The PDK used here is IHP SG13G2 with a modified .lib file: the timing, capacitance and power values were changed, while the .lef, .gds and wire RC files are unchanged. All results below are for the modified .lib, and differ from what the original PDK gives.

`src/rtl/uart_rx.sv`:
```
// ---------------------------------------------------------------------------
// uart_rx
// FSM-based UART receiver. Deserialises an asynchronous serial line into
// bytes: 1 start bit (0), 8 data bits LSB first, optional even-parity bit,
// 1 stop bit (1). Each bit is sampled at its midpoint. Back-to-back frames
// are supported because IDLE is re-entered at the middle of the stop bit.
//
// Ports:
//   clk          system clock
//   rst_n        asynchronous active-low reset
//   rx           serial line, asynchronous to clk, idles high
//   parity_en    frame carries a parity bit; captured when the start bit
//                is validated and held for the rest of the frame
//   clk_per_bit  clk cycles per bit (4..8191), static during a frame
//   rx_data      last correctly received byte
//   rx_valid     one-cycle pulse: rx_data updated with a clean frame
//   parity_err   one-cycle pulse: parity mismatch
//   frame_err    one-cycle pulse: stop bit sampled low
//   busy         high whenever the FSM is not in IDLE
// ---------------------------------------------------------------------------
module uart_rx #(
    parameter int SYNC_STAGES = 2
) (
    input  logic        clk,
    input  logic        rst_n,
    input  logic        rx,
    input  logic        parity_en,
    input  logic [12:0] clk_per_bit,
    output logic [7:0]  rx_data,
    output logic        rx_valid,
    output logic        parity_err,
    output logic        frame_err,
    output logic        busy
);

    typedef enum logic [2:0] {
        IDLE,
        START,
        DATA,
        PARITY,
        STOP
    } state_t;

    // Synchroniser chain plus one flop of history for falling-edge detection.
    // Both reset high so that reset release never looks like a start edge.
    logic [SYNC_STAGES-1:0] sync_reg;
    logic                   rx_prev_reg;
    logic                   sync;

    assign sync = sync_reg[SYNC_STAGES-1];

    always_ff @(posedge clk or negedge rst_n) begin
        if (!rst_n) begin
            sync_reg    <= '1;
            rx_prev_reg <= 1'b1;
        end else begin
            sync_reg    <= {sync_reg[SYNC_STAGES-2:0], rx};
            rx_prev_reg <= sync;
        end
    end

    state_t      state_reg,   state_next;
    logic [12:0] cnt_reg,     cnt_next;
    logic [2:0]  bit_idx_reg, bit_idx_next;
    logic [7:0]  shift_reg,   shift_next;
    logic        par_bad_reg, par_bad_next;
    logic        par_en_reg,  par_en_next;
    logic [7:0]  rx_data_reg, rx_data_next;
    logic        valid_reg,   valid_next;
    logic        perr_reg,    perr_next;
    logic        ferr_reg,    ferr_next;

    logic [12:0] half_m1;
    logic [12:0] bit_m1;

    // Start bit is checked half a bit in; every later bit one full bit on,
    // which keeps all samples centred.
    assign half_m1 = (clk_per_bit >> 1) - 13'd1;
    assign bit_m1  = clk_per_bit - 13'd1;

    always_ff @(posedge clk or negedge rst_n) begin
        if (!rst_n) begin
            state_reg   <= IDLE;
            cnt_reg     <= '0;
            bit_idx_reg <= '0;
            shift_reg   <= '0;
            par_bad_reg <= 1'b0;
            par_en_reg  <= 1'b0;
            rx_data_reg <= '0;
            valid_reg   <= 1'b0;
            perr_reg    <= 1'b0;
            ferr_reg    <= 1'b0;
        end else begin
            state_reg   <= state_next;
            cnt_reg     <= cnt_next;
            bit_idx_reg <= bit_idx_next;
            shift_reg   <= shift_next;
            par_bad_reg <= par_bad_next;
            par_en_reg  <= par_en_next;
            rx_data_reg <= rx_data_next;
            valid_reg   <= valid_next;
            perr_reg    <= perr_next;
            ferr_reg    <= ferr_next;
        end
    end

    always_comb begin
        state_next   = state_reg;
        cnt_next     = cnt_reg;
        bit_idx_next = bit_idx_reg;
        shift_next   = shift_reg;
        par_bad_next = par_bad_reg;
        par_en_next  = par_en_reg;
        rx_data_next = rx_data_reg;
        valid_next   = 1'b0;
        perr_next    = 1'b0;
        ferr_next    = 1'b0;

        case (state_reg)
            IDLE: begin
                cnt_next     = '0;
                bit_idx_next = '0;
                par_bad_next = 1'b0;
                // Only a genuine high-to-low transition starts a frame, so a
                // line stuck low after a framing error is ignored.
                if (!sync && rx_prev_reg) begin
                    state_next = START;
                end
            end

            START: begin
                if (cnt_reg == half_m1) begin
                    cnt_next = '0;
                    if (!sync) begin
                        state_next  = DATA;
                        par_en_next = parity_en;
                    end else begin
                        // Glitch shorter than half a bit: drop silently.
                        state_next = IDLE;
                    end
                end else begin
                    cnt_next = cnt_reg + 13'd1;
                end
            end

            DATA: begin
                if (cnt_reg == bit_m1) begin
                    cnt_next                = '0;
                    shift_next[bit_idx_reg] = sync;
                    if (bit_idx_reg == 3'd7) begin
                        bit_idx_next = '0;
                        state_next   = par_en_reg ? PARITY : STOP;
                    end else begin
                        bit_idx_next = bit_idx_reg + 3'd1;
                    end
                end else begin
                    cnt_next = cnt_reg + 13'd1;
                end
            end

            PARITY: begin
                if (cnt_reg == bit_m1) begin
                    cnt_next     = '0;
                    par_bad_next = (sync != ^shift_reg);
                    state_next   = STOP;
                end else begin
                    cnt_next = cnt_reg + 13'd1;
                end
            end

            STOP: begin
                if (cnt_reg == bit_m1) begin
                    cnt_next   = '0;
                    state_next = IDLE;
                    if (sync) begin
                        if (!par_bad_reg) begin
                            rx_data_next = shift_reg;
                            valid_next   = 1'b1;
                        end else begin
                            perr_next = 1'b1;
                        end
                    end else begin
                        ferr_next = 1'b1;
                        perr_next = par_bad_reg;
                    end
                end else begin
                    cnt_next = cnt_reg + 13'd1;
                end
            end

            default: begin
                state_next = IDLE;
            end
        endcase
    end

    assign rx_data    = rx_data_reg;
    assign rx_valid   = valid_reg;
    assign parity_err = perr_reg;
    assign frame_err  = ferr_reg;
    assign busy       = (state_reg != IDLE);

endmodule

```
`config.mk`:
```
export PLATFORM = ihp-sg13g2
export DESIGN_NAME = uart_rx
export DESIGN_NICKNAME = d
export VERILOG_FILES = /design/src/rtl/uart_rx.sv
export SDC_FILE = /design/constraint.sdc
export NUM_CORES = 1
export LEC_CHECK = 0
export BUFFER_PORTS_ARGS = -buffer_cell sg13g2_buf_4
export CAP_MARGIN = 25
export CORE_MARGIN = 24
export CORE_UTILIZATION = 31
export DETAILED_ROUTE_END_ITERATION = 8
export LIB_FILES = /design/modified/sg13g2_stdcell_typ_1p20V_25C.lib
export PLACE_DENSITY_LB_ADDON = 0.2
export SYNTH_ARGS = -nofsm -noshare
export SYNTH_HDL_FRONTEND = slang
export SYNTH_SLANG_ARGS = --single-unit
```
`constraint.sdc`:
```
create_clock -name clk -period 2.6 [get_ports clk]
set_input_delay 0.13 -clock clk [delete_from_list [all_inputs] [get_ports clk]]
set_output_delay 0.13 -clock clk [all_outputs]
set_load 0.03 [all_outputs]
```
`ihp-sg13g2_excerpts/config.mk`:
```
# From ihp-sg13g2/config.mk (excerpt)
# The design's config.mk overrides what is set with ?=.
export DONT_USE_CELLS += \
sg13g2_lgcp_1 \
sg13g2_sighold \
sg13g2_slgcp_1 \
sg13g2_dfrbp_2
export IO_PLACER_V ?= Metal2
export IO_PLACER_H ?= Metal3
export CORE_MARGIN ?= 17.5
export PLACE_DENSITY ?= 0.65
export MIN_ROUTING_LAYER    ?= Metal2
export MAX_ROUTING_LAYER    ?= Metal5
```
`ihp-sg13g2_excerpts/tech.lef`:
```
# From ihp-sg13g2/lef/sg13g2_tech.lef (excerpt)
LAYER Metal1
  TYPE ROUTING ;
  DIRECTION HORIZONTAL ;
  PITCH 0.42 ;
  WIDTH 0.16 ;
END Metal1
LAYER Metal2
  TYPE ROUTING ;
  DIRECTION VERTICAL ;
  PITCH 0.48 ;
  WIDTH 0.20 ;
END Metal2
LAYER Metal3
  TYPE ROUTING ;
  DIRECTION HORIZONTAL ;
  PITCH 0.42 ;
  WIDTH 0.20 ;
END Metal3
LAYER Metal4
  TYPE ROUTING ;
  DIRECTION VERTICAL ;
  PITCH 0.48 ;
  WIDTH 0.20 ;
END Metal4
LAYER Metal5
  TYPE ROUTING ;
  DIRECTION HORIZONTAL ;
  PITCH 0.42 ;
  WIDTH 0.20 ;
END Metal5
# From ihp-sg13g2/lef/sg13g2_stdcell.lef (excerpt)
SITE CoreSite
  CLASS CORE ;
  SIZE 0.48 BY 3.78 ;
END CoreSite
```
`ihp-sg13g2_excerpts/setRC.tcl`:
```
# From ihp-sg13g2/setRC.tcl (excerpt)
# kohm/um and pF/um, for estimates until the routed wires are extracted.
set_layer_rc -layer Metal2 -resistance 2.53519E-03 -capacitance 1.69121E-04
set_layer_rc -layer Metal3 -resistance 1.54329E-03 -capacitance 1.82832E-04
set_layer_rc -layer Metal4 -resistance 6.31424E-04 -capacitance 1.66454E-04
set_layer_rc -layer Metal5 -resistance 6.84051E-04 -capacitance 8.57431E-05
set_wire_rc -signal -resistance 2.07259E-03 -capacitance 1.73072E-04
set_wire_rc -clock -resistance 2.48603E-03 -capacitance 1.44812E-04
```
`ihp-sg13g2_excerpts/modified/cells.lib`:
```
/* modified .lib (not the original values) */
/* An excerpt, not the whole library; the values are the modified ones that the flow read. It holds,
   for a selection of cell families, the type with the most instances after synthesis of the first
   run. Some cells of the worst setup path after layout of the first run are included. Delay tables
   are given for some arcs of that path, cut to the rows and columns near its slews and loads. Of an
   arc's conditions, only those that set its delay on the path are kept. Further tables are
   examples, with their first few index points only. Everything else is left out. */
/* /design/modified/sg13g2_stdcell_typ_1p20V_25C.lib (modified) */
library (sg13g2_stdcell_typ_1p20V_25C) {
  delay_model : table_lookup;
  capacitive_load_unit (1,pf);
  leakage_power_unit : "1pW";
  time_unit : "1ns";
  voltage_unit : "1V";
  nom_voltage : 1.2;
  power_lut_template (POWER_7x7ds1) {
    variable_1 : input_transition_time;
    variable_2 : total_output_net_capacitance;
  }
  lu_table_template (TIMING_DELAY_7x7ds1) {
    variable_1 : input_net_transition;
    variable_2 : total_output_net_capacitance;
  }
  power_lut_template (passive_POWER_7x1ds1) {
    variable_1 : input_transition_time;
  }
  cell (sg13g2_a21oi_1) {
    area : 9.072;
    cell_leakage_power : 114.477;
    pin (Y) {
      direction : "output";
      function : "!((A1*A2)+B1)";
    }
    pin (A1) {
      direction : "input";
      capacitance : 0.00280295;
      rise_capacitance : 0.00277691;
      fall_capacitance : 0.00282899;
    }
    pin (A2) {
      direction : "input";
      capacitance : 0.00283603;
      rise_capacitance : 0.00287911;
      fall_capacitance : 0.00279294;
    }
    pin (B1) {
      direction : "input";
      capacitance : 0.00267681;
      rise_capacitance : 0.00274238;
      fall_capacitance : 0.00261124;
    }
  }
  cell (sg13g2_a22oi_1) {
    area : 10.8486;
    pin (Y) {
      direction : "output";
      function : "!((A1*A2)+(B1*B2))";
      timing () {
        related_pin : "B1";
        timing_sense : negative_unate;
        timing_type : combinational;
        when : "(A1 * !A2)";
        cell_fall (TIMING_DELAY_7x7ds1) {
          index_1 ("0.0966, 0.174");
          index_2 ("0.001, 0.0234");
          values ( \
            "0.0793902, 0.207126", \
            "0.0985145, 0.245654" \
          );
        }
      }
    }
    pin (A1) {
      direction : "input";
      capacitance : 0.00288636;
      rise_capacitance : 0.00286493;
      fall_capacitance : 0.00290778;
    }
    pin (A2) {
      direction : "input";
      capacitance : 0.00287899;
      rise_capacitance : 0.00292677;
      fall_capacitance : 0.00283123;
    }
    pin (B1) {
      direction : "input";
      capacitance : 0.00282522;
      rise_capacitance : 0.0029528;
      fall_capacitance : 0.00269765;
    }
    pin (B2) {
      direction : "input";
      capacitance : 0.00280431;
      rise_capacitance : 0.00286327;
      fall_capacitance : 0.00274536;
    }
  }
  cell (sg13g2_and2_1) {
    area : 9.072;
    cell_leakage_power : 154.123;
    pin (X) {
      direction : "output";
      function : "(A*B)";
    }
    pin (A) {
      direction : "input";
      capacitance : 0.00264426;
      rise_capacitance : 0.00264614;
      fall_capacitance : 0.00264237;
    }
    pin (B) {
      direction : "input";
      capacitance : 0.00263756;
      rise_capacitance : 0.00269308;
      fall_capacitance : 0.00258205;
    }
  }
  cell (sg13g2_and4_1) {
    area : 14.5152;
    pin (X) {
      direction : "output";
      function : "(A*B*C*D)";
      timing () {
        related_pin : "B";
        timing_sense : positive_unate;
        timing_type : combinational;
        cell_rise (TIMING_DELAY_7x7ds1) {
          index_1 ("0.0966, 0.174");
          index_2 ("0.001, 0.0234, 0.039, 0.0648");
          values ( \
            "0.175892, 0.26941, 0.320301, 0.40161", \
            "0.202227, 0.297382, 0.34848, 0.429966" \
          );
        }
      }
    }
    pin (A) {
      direction : "input";
      capacitance : 0.00246456;
      rise_capacitance : 0.00245066;
      fall_capacitance : 0.00247847;
    }
    pin (B) {
      direction : "input";
      capacitance : 0.00259562;
      rise_capacitance : 0.00263147;
      fall_capacitance : 0.00255976;
    }
    pin (C) {
      direction : "input";
      capacitance : 0.00259084;
      rise_capacitance : 0.00263637;
      fall_capacitance : 0.00254531;
    }
    pin (D) {
      direction : "input";
      capacitance : 0.00259912;
      rise_capacitance : 0.00265446;
      fall_capacitance : 0.00254376;
    }
  }
  cell (sg13g2_buf_1) {
    area : 7.2576;
    pin (X) {
      direction : "output";
      function : "A";
      timing () {
        related_pin : "A";
        timing_sense : positive_unate;
        timing_type : combinational;
        cell_rise (TIMING_DELAY_7x7ds1) {
          index_1 ("0.174, 0.3294");
          index_2 ("0.001, 0.0234, 0.039");
          values ( \
            "0.112091, 0.184441, 0.23149", \
            "0.143541, 0.21892, 0.265881" \
          );
        }
      }
    }
    pin (A) {
      direction : "input";
      capacitance : 0.00310084;
      rise_capacitance : 0.00314104;
      fall_capacitance : 0.00306065;
    }
  }
  cell (sg13g2_buf_2) {
    area : 9.072;
    cell_leakage_power : 216.039;
    pin (X) {
      direction : "output";
      function : "A";
    }
    pin (A) {
      direction : "input";
      capacitance : 0.00358839;
      rise_capacitance : 0.00364831;
      fall_capacitance : 0.00352846;
    }
  }
  cell (sg13g2_dfrbpq_1) {
    area : 48.9888;
    cell_leakage_power : 827.036;
    pin (Q) {
      direction : "output";
      function : "IQ";
      timing () {
        related_pin : "CLK";
        timing_sense : non_unate;
        timing_type : rising_edge;
        cell_rise (TIMING_DELAY_7x7ds1) {
          index_1 ("0.0186, 0.0966, 0.174");
          index_2 ("0.001, 0.0234");
          values ( \
            "0.226652, 0.321256", \
            "0.28113, 0.376568", \
            "0.31835, 0.413612" \
          );
        }
      }
    }
    pin (CLK) {
      direction : "input";
      capacitance : 0.00296356;
      rise_capacitance : 0.0031772;
      fall_capacitance : 0.0027143;
      internal_power () {
        rise_power (passive_POWER_7x1ds1) {
          index_1 ("0.0186, 0.0966, 0.174");
          values ( \
            "0.017233, 0.0166304, 0.0166716" \
          );
        }
      }
    }
    pin (D) {
      direction : "input";
      capacitance : 0.00151899;
      rise_capacitance : 0.0015082;
      fall_capacitance : 0.0015298;
    }
    pin (RESET_B) {
      direction : "input";
      capacitance : 0.00544273;
      rise_capacitance : 0.00545335;
      fall_capacitance : 0.00543387;
    }
    ff (IQ,IQN) {
      clear : "RESET_B'";
      clocked_on : "CLK";
      next_state : "D";
    }
  }
  cell (sg13g2_inv_1) {
    area : 5.4432;
    cell_leakage_power : 57.3329;
    pin (Y) {
      direction : "output";
      function : "!(A)";
      timing () {
        related_pin : "A";
        timing_sense : negative_unate;
        timing_type : combinational;
        cell_rise (TIMING_DELAY_7x7ds1) {
          index_1 ("0.0186, 0.0966");
          index_2 ("0.001, 0.0234");
          values ( \
            "0.0172743, 0.0713134", \
            "0.0334601, 0.106998" \
          );
        }
      }
    }
    pin (A) {
      direction : "input";
      capacitance : 0.00260938;
      rise_capacitance : 0.00265647;
      fall_capacitance : 0.0025623;
    }
  }
  cell (sg13g2_mux2_1) {
    area : 18.144;
    cell_leakage_power : 238.949;
    pin (X) {
      direction : "output";
      function : "(!S*A0)+(S*A1)";
      timing () {
        related_pin : "S";
        timing_sense : negative_unate;
        timing_type : combinational;
        when : "(A0 * !A1)";
        cell_fall (TIMING_DELAY_7x7ds1) {
          index_1 ("0.0966, 0.174");
          index_2 ("0.001, 0.0234");
          values ( \
            "0.178872, 0.247517", \
            "0.200997, 0.269519" \
          );
        }
      }
      internal_power () {
        related_pin : "S";
        rise_power (POWER_7x7ds1) {
          index_1 ("0.0186, 0.0966");
          index_2 ("0.001, 0.0234, 0.039");
          values ( \
            "0.010166, 0.0105923, 0.0106231", \
            "0.0100637, 0.0104683, 0.0105337" \
          );
        }
      }
    }
    pin (A0) {
      direction : "input";
      capacitance : 0.00386496;
      rise_capacitance : 0.00392398;
      fall_capacitance : 0.00380593;
    }
    pin (A1) {
      direction : "input";
      capacitance : 0.00400961;
      rise_capacitance : 0.00406839;
      fall_capacitance : 0.00395082;
    }
    pin (S) {
      direction : "input";
      capacitance : 0.00701993;
      rise_capacitance : 0.00708426;
      fall_capacitance : 0.0069556;
    }
  }
  cell (sg13g2_nand2_1) {
    area : 7.2576;
    cell_leakage_power : 118.619;
    pin (Y) {
      direction : "output";
      function : "!(A*B)";
    }
    pin (A) {
      direction : "input";
      capacitance : 0.00406916;
      rise_capacitance : 0.00412797;
      fall_capacitance : 0.00401035;
    }
    pin (B) {
      direction : "input";
      capacitance : 0.00419915;
      rise_capacitance : 0.0043654;
      fall_capacitance : 0.00403288;
    }
  }
  cell (sg13g2_nand2_2) {
    area : 10.8864;
    pin (Y) {
      direction : "output";
      function : "!(A*B)";
      timing () {
        related_pin : "B";
        timing_sense : negative_unate;
        timing_type : combinational;
        cell_fall (TIMING_DELAY_7x7ds1) {
          index_1 ("0.0186, 0.0966, 0.174");
          index_2 ("0.001, 0.0468");
          values ( \
            "0.0419248, 0.166481", \
            "0.0716944, 0.212691", \
            "0.0884079, 0.252129" \
          );
        }
      }
    }
    pin (A) {
      direction : "input";
      capacitance : 0.00788418;
      rise_capacitance : 0.00801475;
      fall_capacitance : 0.00775363;
    }
    pin (B) {
      direction : "input";
      capacitance : 0.00805551;
      rise_capacitance : 0.00839276;
      fall_capacitance : 0.00771827;
    }
  }
  cell (sg13g2_nor2_1) {
    area : 7.2576;
    cell_leakage_power : 101.167;
    pin (Y) {
      direction : "output";
      function : "!(A+B)";
    }
    pin (A) {
      direction : "input";
      capacitance : 0.00291905;
      rise_capacitance : 0.00289169;
      fall_capacitance : 0.00294641;
    }
    pin (B) {
      direction : "input";
      capacitance : 0.0028023;
      rise_capacitance : 0.00287306;
      fall_capacitance : 0.00273153;
    }
  }
  cell (sg13g2_nor4_2) {
    area : 21.7728;
    pin (Y) {
      direction : "output";
      function : "!(A+B+C+D)";
      timing () {
        related_pin : "C";
        timing_sense : negative_unate;
        timing_type : combinational;
        cell_rise (TIMING_DELAY_7x7ds1) {
          index_1 ("0.0966, 0.174");
          index_2 ("0.001, 0.0468, 0.078");
          values ( \
            "0.140501, 0.479007, 0.704707", \
            "0.159918, 0.508639, 0.73463" \
          );
        }
      }
    }
    pin (A) {
      direction : "input";
      capacitance : 0.00552852;
      rise_capacitance : 0.00546466;
      fall_capacitance : 0.00559238;
    }
    pin (B) {
      direction : "input";
      capacitance : 0.00548847;
      rise_capacitance : 0.00547182;
      fall_capacitance : 0.00550512;
    }
    pin (C) {
      direction : "input";
      capacitance : 0.00544518;
      rise_capacitance : 0.00547214;
      fall_capacitance : 0.00541821;
    }
    pin (D) {
      direction : "input";
      capacitance : 0.00531261;
      rise_capacitance : 0.00548993;
      fall_capacitance : 0.00513529;
    }
  }
  cell (sg13g2_o21ai_1) {
    area : 9.072;
    cell_leakage_power : 181.095;
    pin (Y) {
      direction : "output";
      function : "!((A1+A2)*B1)";
      timing () {
        related_pin : "A1";
        timing_sense : negative_unate;
        timing_type : combinational;
        cell_rise (TIMING_DELAY_7x7ds1) {
          index_1 ("0.0186, 0.0966, 0.174");
          index_2 ("0.001, 0.0234, 0.039");
          values ( \
            "0.0581521, 0.194555, 0.287956", \
            "0.082953, 0.222748, 0.316395", \
            "0.0990791, 0.246876, 0.340865" \
          );
        }
      }
    }
    pin (A1) {
      direction : "input";
      capacitance : 0.0032704;
      rise_capacitance : 0.00336025;
      fall_capacitance : 0.00318055;
    }
    pin (A2) {
      direction : "input";
      capacitance : 0.00324038;
      rise_capacitance : 0.00342171;
      fall_capacitance : 0.00305905;
    }
    pin (B1) {
      direction : "input";
      capacitance : 0.00311334;
      rise_capacitance : 0.00320063;
      fall_capacitance : 0.00302605;
    }
  }
  cell (sg13g2_or4_1) {
    area : 14.5152;
    cell_leakage_power : 174.994;
    pin (X) {
      direction : "output";
      function : "(A+B+C+D)";
      timing () {
        related_pin : "A";
        timing_sense : positive_unate;
        timing_type : combinational;
        cell_rise (TIMING_DELAY_7x7ds1) {
          index_1 ("0.0186, 0.0966");
          index_2 ("0.001, 0.0234, 0.039");
          values ( \
            "0.059444, 0.120728, 0.159611", \
            "0.0973544, 0.158504, 0.1974" \
          );
        }
      }
    }
    pin (A) {
      direction : "input";
      capacitance : 0.00245846;
      rise_capacitance : 0.00247097;
      fall_capacitance : 0.00244595;
    }
    pin (B) {
      direction : "input";
      capacitance : 0.00237229;
      rise_capacitance : 0.00240564;
      fall_capacitance : 0.00233896;
    }
    pin (C) {
      direction : "input";
      capacitance : 0.00234117;
      rise_capacitance : 0.0023896;
      fall_capacitance : 0.00229275;
    }
    pin (D) {
      direction : "input";
      capacitance : 0.00226318;
      rise_capacitance : 0.00236224;
      fall_capacitance : 0.00216411;
    }
  }
  cell (sg13g2_xnor2_1) {
    area : 14.5152;
    cell_leakage_power : 185.029;
    pin (Y) {
      direction : "output";
      function : "!(A^B)";
      timing () {
        related_pin : "B";
        timing_sense : positive_unate;
        timing_type : combinational;
        when : "A";
        cell_rise (TIMING_DELAY_7x7ds1) {
          index_1 ("0.0966, 0.174, 0.3294, 0.6408");
          index_2 ("0.001, 0.0234, 0.039");
          values ( \
            "0.132437, 0.222634, 0.279666", \
            "0.160616, 0.251993, 0.309298", \
            "0.20042, 0.295093, 0.352122", \
            "0.255852, 0.359369, 0.416641" \
          );
        }
      }
      internal_power () {
        related_pin : "B";
        rise_power (POWER_7x7ds1) {
          index_1 ("0.0186, 0.0966, 0.174");
          index_2 ("0.001, 0.0234");
          values ( \
            "0.00827285, 0.00823846", \
            "0.00792217, 0.00808612", \
            "0.00792797, 0.00810062" \
          );
        }
      }
    }
    pin (A) {
      direction : "input";
      capacitance : 0.00702724;
      rise_capacitance : 0.00706873;
      fall_capacitance : 0.00698575;
    }
    pin (B) {
      direction : "input";
      capacitance : 0.00636039;
      rise_capacitance : 0.00638701;
      fall_capacitance : 0.00633376;
    }
  }
}
```
(results with the modified .lib)
Use of the excerpt's cells after synthesis of the first run --
Instances and area:
- dfrbpq_1 | number 43, area 2106.5 um2
- nor2_1 | number 35, area 254.0 um2
- mux2_1 | number 26, area 471.7 um2
- xnor2_1 | number 26, area 377.4 um2
- o21ai_1 | number 20, area 181.4 um2
- nand2_1 | number 19, area 137.9 um2
- inv_1 | number 15, area 81.6 um2
- and2_1 | number 8, area 72.6 um2
- a21oi_1 | number 7, area 63.5 um2
- a22oi_1 | number 6, area 65.1 um2
- and4_1 | number 3, area 43.5 um2
- or4_1 | number 3, area 43.5 um2
- buf_2 | number 3, area 27.2 um2
- nor4_2 | number 2, area 43.5 um2
- buf_1 | number 2, area 14.5 um2
- nand2_2 | number 1, area 10.9 um2
- types not in the excerpt (16) | number 89, area 997.9 um2
- total | number 308, area 4993.0 um2

Slew, load and delay along the final worst setup path of the first run --
With extracted wires. A load is pins plus wire; the timer also models wire resistance, so a delay can differ from the table's value at that load.
Launch: path kind reg-to-reg, clock arrival at the launching flip-flop 0.2622 ns
Arc by arc:
- dfrbpq_1 | pins CLK to Q, edges rise to rise, input wire delay 0.0000 ns, slew at the input 0.0514 ns, fanout 4, load capacitance 0.0216 pF, arc delay 0.3369 ns, arrival at the output 0.5990 ns
- xor2_1 | pins B to X, edges rise to rise, input wire delay 0.0002 ns, slew at the input 0.1376 ns, fanout 2, load capacitance 0.0138 pF, arc delay 0.2537 ns, arrival at the output 0.8530 ns
- xnor2_1 | pins B to Y, edges rise to rise, input wire delay 0.0002 ns, slew at the input 0.1821 ns, fanout 1, load capacitance 0.0035 pF, arc delay 0.1729 ns, arrival at the output 1.0261 ns
- a22oi_1 | pins B1 to Y, edges rise to fall, input wire delay 0.0000 ns, slew at the input 0.1350 ns, fanout 1, load capacitance 0.0044 pF, arc delay 0.1099 ns, arrival at the output 1.1360 ns
- nor3_1 | pins C to Y, edges fall to rise, input wire delay 0.0000 ns, slew at the input 0.0910 ns, fanout 1, load capacitance 0.0050 pF, arc delay 0.1398 ns, arrival at the output 1.2758 ns
- and4_1 | pins B to X, edges rise to rise, input wire delay 0.0001 ns, slew at the input 0.1316 ns, fanout 7, load capacitance 0.0355 pF, arc delay 0.3211 ns, arrival at the output 1.5970 ns
- buf_1 | pins A to X, edges rise to rise, input wire delay 0.0009 ns, slew at the input 0.1791 ns, fanout 4, load capacitance 0.0206 pF, arc delay 0.1762 ns, arrival at the output 1.7741 ns
- nand2_2 | pins B to Y, edges rise to fall, input wire delay 0.0003 ns, slew at the input 0.1002 ns, fanout 6, load capacitance 0.0307 pF, arc delay 0.1642 ns, arrival at the output 1.9386 ns
- nor4_2 | pins C to Y, edges fall to rise, input wire delay 0.0004 ns, slew at the input 0.1563 ns, fanout 1, load capacitance 0.0086 pF, arc delay 0.2127 ns, arrival at the output 2.1517 ns
- mux2_1 | pins S to X, edges rise to fall, input wire delay 0.0001 ns, slew at the input 0.1732 ns, fanout 1, load capacitance 0.0020 pF, arc delay 0.2040 ns, arrival at the output 2.3557 ns
At the end point: arrival time 2.3557 ns, data required time 2.6990 ns, path slack 0.3432 ns

(results with the modified .lib)
==> key figures, run 1 <==
Timing
  • Final Cycle Share: 86.8%
  • Final hold vios: 0
  • Fin Setup TNS: 0 ns
  • Fmax: 443 MHz
  • Max Slew Vio Count: 0
  • RSZ-0062 raised after global routing: false
  • Minimum clock period: 2.26 ns
  • Max-fanout violation count: 0
  • Worst slew pin tran: 0.406 ns
  • Fin Hold WS: 0.0870 ns
  • Final setup viols: 0
  • Skew final: 0.00332 ns
  • Relative slew margins: 83.8%

Placed design
  • Dpl cells: 355
  • I/O Buffers: 28
  • Final HPWL DP: 7.14 mm
  • Final GP Congestion: 0.480

Final layout
  • Fraction of layout instances using a drive strength above 1: 12.2%
  • Nets: 384
  • Final Instance Count excl. Fillers: 370
  • Max FFs per register: 13
  • Fillcell total: 990
  • Multi-input logic area: 2720 µm²
  • Antenna diode count: 0
  • Sequential cell area: 2110 µm²
  • Syn-to-layout area delta: 13.8%

Clocking
  • Clk Latency, worst-skew pair: 0.26 ns
  • Htree depth: 3
  • CTS tree: built
  • Clock buffer depth: 2
  • Clock transition at path regs: 0.05 ns
  • Postcts setup bufs: 0
  • CTS buffer count: 9
  • Clk sink count: 43
  • CTS root buffer: buf_4

Synth
  • Xor/xnor share of the synthesized area: 11.3%
  • Count leader, synth: dfrbpq_1
  • Simple-gate share of the synthesized area: 26.9%
  • Largest family of logic cells by synthesized area: simple AND/OR/NAND/NOR gates
  • Compound-Gate Fraction of Synth Area: 6.75%
  • Seq/Total Area, Yosys: 42.2%
  • Post-synth top flop: dfrbpq_1
  • Syn avg cell area: 16.2 µm²
  • Cell accounting for the most synthesized area: dfrbpq_1
  • Mapped Cells: 308
  • Yosys warnings: 1
  • Post-synth top area share: 42.2%
  • Synth unique cells: 32
  • Commonest cells post-synth: 43 x dfrbpq_1, 35 x nor2_1, 26 x mux2_1, 26 x xnor2_1, 20 x o21ai_1
  • Mux cell area share after synthesis: 9.45%
  • Syn nets: 325
  • Post-Synthesis Cell Area: 4990 µm²
  • Top cells by area, synth: dfrbpq_1 42%, mux2_1 9.4%, xnor2_1 7.6%
  • FF+latch count, synth: 43

Pwr
  • P_int: 1.75 mW
  • Share of power burned in registers: 70.0%
  • Max IR drop VDD: 0.0115 V
  • Clock Power Share: 15.4%
  • Total leakage power: 545 nW
  • Sw Share: 17.2%
  • Total power: 2.11 mW
  • Combinational Power Share: 14.5%
  • P_sw: 364 µW
  • Power per cell area: 372 nW/µm²

Global routing
  • First-pass GRT wire length: 15.1 mm
  • GR Overflow Total: 0
  • Largest net degree at the start of global routing: 9
  • Initial antenna violation count: 0
  • GRT Total Usage: 4.21%
  • Number of global-route vias before repair: 2441

Drt
  • Via count of the routed design: 2232
  • DRC Markers: 0
  • Final WL: 8.92 mm
  • Final ANT Viol Nets: 0
  • Iteration-0 DRC Markers: 86
  • First-pass detailed-route iteration total: 4
  • Routed len/inst: 24.1 µm
  • Drt via density: 6.03

Setup path
  • Worst R2R Start: cnt_reg[7]$_DFFE_PN0P_
  • Worst r2r dst: shift_reg[0]$_DFFE_PN0P_
  • CP endpoint kind: register
  • Critical path arrival: 2.36 ns
  • Critical path peak fanout: 7
  • Setup crit end: shift_reg[0]$_DFFE_PN0P_
  • WS Path Type: register to register
  • FF-to-FF path depth: 9
  • Register-to-register path setup slack: 0.34 ns
  • Crit start category: register
  • Worst EP required: 2.70 ns
  • CP Launch Point: cnt_reg[7]$_DFFE_PN0P_

Die
  • Die width: 175 µm
  • CORE AREA: 15300 µm²
  • Die Y: 175 µm
  • Well Taps: 0
  • Row count: 32
  • IO Pins: 29
  • Starting Density: 32.6%
  • Die footprint: 30600 µm²

Flow run
  • Maxcap violations: 0

Outcome
  • Status: finished clean

Min path
  • Min-delay worst type: input pin to register
-- worst min-delay path by stage --
stage,to,from,slack (ns),cells after the start
after floorplan,sync_reg[0]$_DFF_PN1_,rx,0.19,1
after global placement,sync_reg[0]$_DFF_PN1_,rx,0.27,2
after detailed placement,sync_reg[0]$_DFF_PN1_,rx,0.27,2
after CTS,par_en_reg$_DFFE_PN0P_,parity_en,0.07,2
after global routing,par_en_reg$_DFFE_PN0P_,parity_en,0.06,2
final,par_en_reg$_DFFE_PN0P_,parity_en,0.09,2
-- critical path: stages, from the launching register on --
cell and delay, ns:
dfrbpq_1 0.34, xor2_1 0.25, xnor2_1 0.17, a22oi_1 0.11, nor3_1 0.14, and4_1 0.32
buf_1 0.18, nand2_2 0.16, nor4_2 0.21, mux2_1 0.20
-- per-layer routing --
metal | up-vias | part of all wire [%] | track usage, % | wire length (µm)
Metal5 | - | 0 | 0 | 0
Metal4 | 0 | 0.91 | 0 | 81
Metal3 | 12 | 48 | 7.07 | 4250
Metal2 | 996 | 51 | 10.1 | 4590
Metal1 | 1224 | - | - | -
-- power groups by stage --
| stage | clock network [mW] | logic, mW | registers [mW] |
|---|---|---|---|
| after floorplan | 0 | 0.196 | 1.51 |
| after global placement | 0 | 0.310 | 1.50 |
| after detailed placement | 0 | 0.309 | 1.50 |
| after CTS | 0.339 | 0.311 | 1.48 |
| after global routing | 0.363 | 0.347 | 1.48 |
| final | 0.326 | 0.307 | 1.48 |
-- final cells by class --
class | count | area share (%)
clock buffer | 14 | 2.94
inverter | 15 | 1.44
multi-input combinational | 243 | 47.8
sequential | 43 | 37.1
timing repair buffer | 55 | 10.8
-- placed cells by master (no fill, tap or decap), drive strengths merged, types with 5 or more instances in the layout --
master and n:
buf 68, nor4 8, mux2 26, xnor2 26, nor2 35, nand4 6
inv 15, a21oi 7, nor2b 12, nand2 20, o21ai 20, and3 8
nand2b 5, and2 9, dfrbpq 43, nor3 18, a22oi 6, xor2 13
nand3 10
-- repair_timing --
item                      4_1_cts  5_1_grt
resized for setup               0        0
hold buffers                    1        0
hold endpoints to repair        1        0
-- metrics by stage --
step | worst slack [ns] | instance area (µm²) | utilization [%]
floorplan | 0.548 | 4990 | -
global placement | 0.237 | 5500 | 35.9
detailed placement | 0.194 | 5500 | 35.9
CTS | 0.318 | 5680 | 37.1
global route | 0.0776 | 5680 | 37.1
finish | 0.343 | 5680 | 37.1
-- cells by family after synthesis --
| family | Yosys count |
|---|---|
| buffers and inverters | 22 |
| flip-flops | 43 |
| multiplexers | 26 |
| XOR/XNOR | 39 |
| AND/OR/NAND/NOR | 143 |
| AO/OA/AOI/OAI | 35 |
No activity file was read; power rests on OpenSTA's default activity.
==> inputs of run 2 (changes only) <==
Settings changed: BUFFER_PORTS_ARGS -buffer_cell sg13g2_buf_4 to -buffer_cell sg13g2_buf_2, SKIP_LAST_GASP set to 1.
(results with the modified .lib)
==> key figures, run 2 (synthesis results as in run 1) <==
Final layout
  • Antenna diode count: 0 (unchanged)
  • Fraction of layout instances using a drive strength above 1: 12.1% (-0.065 points)
  • Most frequent cells in the layout: 43 x dfrbpq_1, 35 x nor2_1, 32 x buf_1, 29 x buf_2
  • Syn-to-layout area delta: 11.1%
  • Max FFs per register: 13 (unchanged)
  • Nets: 386 (+0.52%)
  • Commonest non-fill, non-tap cell in the layout: dfrbpq_1
  • Final Instance Count excl. Fillers: 372 (+0.54%)
  • Fillcell total: 1001 (+1.1%)

Setup path
  • Critical path's top delay family: simple AND/OR/NAND/NOR gates
  • Most numerous cell on the critical path: buf_1
  • WP buf/inv: 2 (+1)
  • Register-to-register path setup slack: 0.32 ns (-0.02 ns)
  • WS Path Type: register to register
  • Worst R2R Start: cnt_reg[5]$_DFFE_PN0P_
  • Worst path slowest cell: dfrbpq_1
  • Worst EP required: 2.70 ns (about the same)
  • CP Cell Sequence: xor2_1, nor4_1, a21oi_1, nor3_1, and4_1, buf_1, nand2_1, a22oi_1, buf_1, nor2_1
  • Critical path peak fanout: 7 (unchanged)
  • CP endpoint kind: register
  • Critical path arrival: 2.37 ns (about the same)
  • Critical Path Max Stage Delay: 0.34 ns (about the same)
  • FF-to-FF path depth: 10 (+1)
  • Crit start category: register
  • Worst r2r dst: cnt_reg[9]$_DFFE_PN0P_

Drt
  • First-pass detailed-route iteration total: 4 (unchanged)
  • Via count of the routed design: 2245 (+0.58%)
  • Iteration-0 DRC Markers: 130 (+51%)
  • Final WL: 8.93 mm (+0.15%)
  • Drt via density: 6.03 (about the same)
  • Final ANT Viol Nets: 0 (unchanged)
  • DRC Markers: 0 (unchanged)
  • Routed len/inst: 24.0 µm (-0.39%)

Timing
  • Relative slew margins: 84.1% (+0.29 points)
  • Skew final: 0.00420 ns (+0.000882 ns)
  • Fin Setup TNS: 0 ns (unchanged)
  • Minimum clock period: 2.28 ns (+0.0218 ns)
  • Final Cycle Share: 87.6% (+0.84 points)
  • Max-fanout violation count: 0 (unchanged)
  • Fmax: 439 MHz (-0.96%)
  • RSZ-0062 raised after global routing: false
  • Final setup viols: 0 (unchanged)
  • Max Slew Vio Count: 0 (unchanged)
  • Worst slew pin tran: 0.399 ns (-0.00716 ns)
  • Final hold vios: 0 (unchanged)

Global routing
  • GRT Total Usage: 4.11% (-0.10 points)
  • First-pass GRT wire length: 14.6 mm (-3.2%)
  • Number of global-route vias before repair: 2392 (-2.0%)
  • Initial antenna violation count: 0 (unchanged)
  • GR Overflow Total: 0 (unchanged)
  • Largest net degree at the start of global routing: 9 (unchanged)

Min path
  • Min-delay worst type: input pin to register
  • WHS Path Cells: 2 (unchanged)
  • Start point of the worst min-delay path: parity_en
  • Worst Hold End: par_en_reg$_DFFE_PN0P_

Pwr
  • Power per cell area: 380 nW/µm² (+2.2%)
  • Total power: 2.11 mW (-0.27%)
  • Max IR drop VDD: 0.00732 V (-36%)
  • Total leakage power: 547 nW (+0.41%)

Die
  • Starting Density: 32.6% (unchanged)
  • Die footprint: 30600 µm² (unchanged)
  • Die width: 175 µm (unchanged)
  • Die Y: 175 µm (unchanged)
  • CORE AREA: 15300 µm² (unchanged)
  • Well Taps: 0 (unchanged)
  • IO Pins: 29 (unchanged)
  • Row count: 32 (unchanged)

Clocking
  • Post-CTS resize count: 0 (unchanged)
  • CTS tree: built
  • CTS buffer count: 9 (unchanged)
  • CTS root buffer: buf_4
  • Clk sink count: 43 (unchanged)
  • Clock transition at path regs: 0.05 ns (about the same)
  • Clock buffer depth: 2 (unchanged)
  • Htree depth: 3 (unchanged)
  • Clk Latency, worst-skew pair: 0.27 ns (about the same)

Flow run
  • Maxcap violations: 0 (unchanged)

Outcome
  • Status: finished clean

Placed design
  • Final HPWL DP: 7.10 mm (-0.56%)
  • Dpl cells: 357 (+0.56%)
  • I/O Buffers: 28 (unchanged)
  • Final GP Congestion: 0.480 (unchanged)
==> run 2: cell types whose count changed in the layout (fill, tap and decap cells not counted) <==
cell	change
buf_2	+28
buf_4	-28
buf_1	+2
==> run 2: cell type report <==
| type | instances | area (µm²) | share of cell area, % |
|---|---|---|---|
| clock buffers | 14 | 167 | 3.01 |
| inverters | 15 | 81.6 | 1.47 |
| multi-input cells | 243 | 2720 | 49.0 |
| flip-flops and latches | 43 | 2110 | 38.0 |
| repair buffers | 57 | 475 | 8.57 |
==> run 2: layer usage <==
metal / wire, µm / GRT usage [%] / vias up
Metal5: 0 / 0 / -
Metal3: 4300 / 7.22 / 18
Metal1: - / - / 1226
Metal2: 4540 / 9.44 / 1001
Metal4: 86 / 0 / 0
==> run 2: how the worst max path moves through the flow <==
| stage | slack [ns] | from | cells past startpoint | endpoint |
|---|---|---|---|---|
| 2_1_floorplan | 0.55 | clk_per_bit[3] | 10 | rx_data[0]$_DFFE_PN0P_ |
| 3_3_place_gp | 0.17 | clk_per_bit[4] | 11 | cnt_reg[6]$_DFFE_PN0P_ |
| 3_5_place_dp | 0.12 | clk_per_bit[4] | 11 | cnt_reg[9]$_DFFE_PN0P_ |
| 4_1_cts | 0.27 | cnt_reg[1]$_DFFE_PN0P_ | 10 | cnt_reg[9]$_DFFE_PN0P_ |
| 5_1_grt | 0.09 | cnt_reg[5]$_DFFE_PN0P_ | 10 | cnt_reg[8]$_DFFE_PN0P_ |
| 6_report | 0.32 | cnt_reg[5]$_DFFE_PN0P_ | 10 | cnt_reg[9]$_DFFE_PN0P_ |
==> run 2: stage by stage <==
stage          util [%]  hold WS (ns)  setup WS [ns]  cell area, µm²
2_1_floorplan         -         0.194          0.548            4990
3_3_place_gp       35.0         0.256          0.172            5360
3_5_place_dp       35.0         0.257          0.124            5360
4_1_cts            36.2        0.0659          0.274            5550
5_1_grt            36.2        0.0614         0.0909            5550
6_report           36.2        0.0812          0.321            5550
==> run 2: repair_timing <==
action / 4_1_cts / 5_1_grt
setup buffers: 0 / 0
hold buffers: 1 / 0
hold endpoints to repair: 1 / 0
==> run 2: power by group <==
group / switching, mW / internal, mW
logic: 0.177 / 0.123
clock network: 0.168 / 0.162
registers: 0.0220 / 1.46
==> inputs of run 3 (changes only) <==
Settings changed: CTS_BUF_LIST set to sg13g2_buf_8 sg13g2_buf_16.
(results with the modified .lib)
==> key figures, run 3 (synthesis results as in run 1) <==
Outcome
  • Status: finished clean

Global routing
  • Number of global-route vias before repair: 2384 (-0.33%)
  • Initial antenna violation count: 0 (unchanged)
  • GR Overflow Total: 0 (unchanged)
  • First-pass GRT wire length: 14.6 mm (unchanged)
  • GRT Total Usage: 4.11% (unchanged)
  • Largest net degree at the start of global routing: 9 (unchanged)

Die
  • Starting Density: 32.6% (unchanged)
  • CORE AREA: 15300 µm² (unchanged)
  • Well Taps: 0 (unchanged)
  • Row count: 32 (unchanged)
  • IO Pins: 29 (unchanged)
  • Die Y: 175 µm (unchanged)
  • Die width: 175 µm (unchanged)
  • Die footprint: 30600 µm² (unchanged)

Timing
  • Skew final: 0.00281 ns (-0.00139 ns)
  • Relative slew margins: 84.1% (about the same)
  • Final hold vios: 0 (unchanged)
  • Slack of the critical path: 0.325 ns (+0.00382 ns)
  • Max Slew Vio Count: 0 (unchanged)
  • RSZ-0062 raised after global routing: false
  • Minimum clock period: 2.27 ns (-0.00382 ns)
  • Worst slew pin tran: 0.399 ns (+0.000243 ns)
  • Final Cycle Share: 87.5% (-0.15 points)
  • Max-fanout violation count: 0 (unchanged)
  • Fmax: 440 MHz (+0.17%)
  • Fin Setup TNS: 0 ns (unchanged)
  • Final setup viols: 0 (unchanged)

Clocking
  • CTS tree: built
  • Post-CTS resize count: 0 (unchanged)
  • Postcts setup bufs: 0 (unchanged)
  • Clock transition at path regs: 0.03 ns (-0.02 ns)
  • CTS buffer count: 9 (unchanged)
  • Clk Latency, worst-skew pair: 0.21 ns (-0.06 ns)
  • CTS root buffer: buf_8
  • Htree depth: 3 (unchanged)
  • Cts-stage hold buffer count: 0 (-1)
  • Clock buffer depth: 2 (unchanged)
  • Clk sink count: 43 (unchanged)

Pwr
  • Total leakage power: 546 nW (-0.17%)
  • Max IR drop VDD: 0.0106 V (+45%)
  • Share of power burned in registers: 65.5% (-4.6 points)
  • Sw Share: 17.5% (+0.069 points)
  • Power per cell area: 405 nW/µm² (+6.5%)
  • Total power: 2.27 mW (+7.5%)
  • P_sw: 396 µW (+8.0%)
  • P_int: 1.87 mW (+7.4%)
  • Clock Power Share: 21.3% (+5.6 points)
  • Combinational Power Share: 13.2% (-1.0 points)

Final layout
  • Post-route cell area: 5600 µm² (+1.0%)
  • Fillcell total: 1003 (+0.20%)
  • Max FFs per register: 13 (unchanged)
  • Final Util: 36.6% (+0.37 points)
  • Nets: 385 (-0.26%)
  • Syn-to-layout area delta: 12.2%
  • Fraction of layout instances using a drive strength above 1: 12.1% (+0.033 points)
  • Most frequent cells in the layout: 43 x dfrbpq_1, 35 x nor2_1, 29 x buf_2, 27 x buf_1
  • Commonest non-fill, non-tap cell in the layout: dfrbpq_1
  • Antenna diode count: 0 (unchanged)

Min path
  • Worst Hold End: sync_reg[0]$_DFF_PN1_
  • WHS Path Cells: 2 (unchanged)
  • Min-delay worst type: input pin to register
  • Start point of the worst min-delay path: rx

Placed design
  • I/O Buffers: 28 (unchanged)
  • Pre-CTS WS: 0.124 ns (unchanged)
  • Final GP Congestion: 0.480 (unchanged)
  • Final HPWL DP: 7.10 mm (unchanged)
  • Placed Area: 5360 µm² (unchanged)

Setup path
  • FF-to-FF path depth: 10 (unchanged)
  • Worst EP required: 2.63 ns (-0.07 ns)
  • Critical path peak fanout: 7 (unchanged)
  • WS Path Type: register to register
  • CP Cell Sequence: xor2_1, nor4_1, a21oi_1, nor3_1, and4_1, buf_1, nand2_1, a22oi_1, buf_1, nor2_1
  • Critical path arrival: 2.30 ns (-0.07 ns)
  • Worst r2r dst: cnt_reg[8]$_DFFE_PN0P_
  • Most numerous cell on the critical path: buf_1
  • Crit start category: register
  • Worst path slowest cell: and4_1
  • Critical Path Max Stage Delay: 0.34 ns (about the same)
  • Register-to-register path setup slack: 0.33 ns (about the same)
  • CP endpoint kind: register
  • WP buf/inv: 2 (unchanged)
  • Worst R2R Start: cnt_reg[5]$_DFFE_PN0P_
  • Critical path's top delay family: simple AND/OR/NAND/NOR gates

Drt
  • Final ANT Viol Nets: 0 (unchanged)
  • DRC Markers: 0 (unchanged)
  • Drt via density: 6.01 (-0.49%)
  • Via count of the routed design: 2228 (-0.76%)
  • Iteration-0 DRC Markers: 144 (+11%)
  • Final WL: 8.94 mm (+0.12%)
  • Routed len/inst: 24.1 µm (+0.39%)
  • First-pass detailed-route iteration total: 4 (unchanged)

Flow run
  • Maxcap violations: 0 (unchanged)
## run 3: cell type report
cell class	instances	area, µm²	area share [%]
multi-input combinational	243	2720	48.5
sequential	43	2110	37.6
inverter	15	81.6	1.46
timing repair buffer	56	459	8.19
clock buffer	9	212	3.79
clock inverter	5	27.2	0.486
## run 3: how the worst max path moves through the flow
stage / to / slack (ns) / startpoint / depth (start not counted)
final: cnt_reg[8]$_DFFE_PN0P_ / 0.33 / cnt_reg[5]$_DFFE_PN0P_ / 10
after global routing: cnt_reg[8]$_DFFE_PN0P_ / 0.10 / cnt_reg[5]$_DFFE_PN0P_ / 10
after CTS: cnt_reg[9]$_DFFE_PN0P_ / 0.28 / cnt_reg[1]$_DFFE_PN0P_ / 10
after detailed placement: cnt_reg[9]$_DFFE_PN0P_ / 0.12 / clk_per_bit[4] / 11
after global placement: cnt_reg[6]$_DFFE_PN0P_ / 0.17 / clk_per_bit[4] / 11
after floorplan: rx_data[0]$_DFFE_PN0P_ / 0.55 / clk_per_bit[3] / 10
## run 3: through the flow
| step | hold WS, ns | cells |
|---|---|---|
| CTS | 0.0246 | 371 |
| detailed placement | 0.257 | 357 |
| floorplan | 0.194 | 308 |
| global placement | 0.256 | 357 |
| global route | 0.0237 | 371 |
| finish | 0.0415 | 371 |
## run 3: power by group through the flow
stage                     clock (mW)  sequential, mW  combinational, mW
final                          0.483            1.49              0.299
after global routing           0.522            1.49              0.335
after CTS                      0.495            1.49              0.302
after detailed placement           0            1.50              0.302
after global placement             0            1.50              0.296
after floorplan                    0            1.51              0.196
## run 3: layer usage
metal / share of wire [%] / wire [µm] / track usage [%]
Metal2: 51 / 4580 / 9.47
Metal5: 0 / 0 / 0
Metal3: 48 / 4310 / 7.20
Metal4: 0.56 / 50 / 0
## run 3: worst reg2reg max path, stage by stage, from the launching register on
cell      delay (ns)
dfrbpq_1        0.33
xor2_1          0.18
nor4_1          0.22
a21oi_1         0.10
nor3_1          0.18
and4_1          0.34
buf_1           0.22
nand2_1         0.10
a22oi_1         0.14
buf_1           0.21
nor2_1          0.09
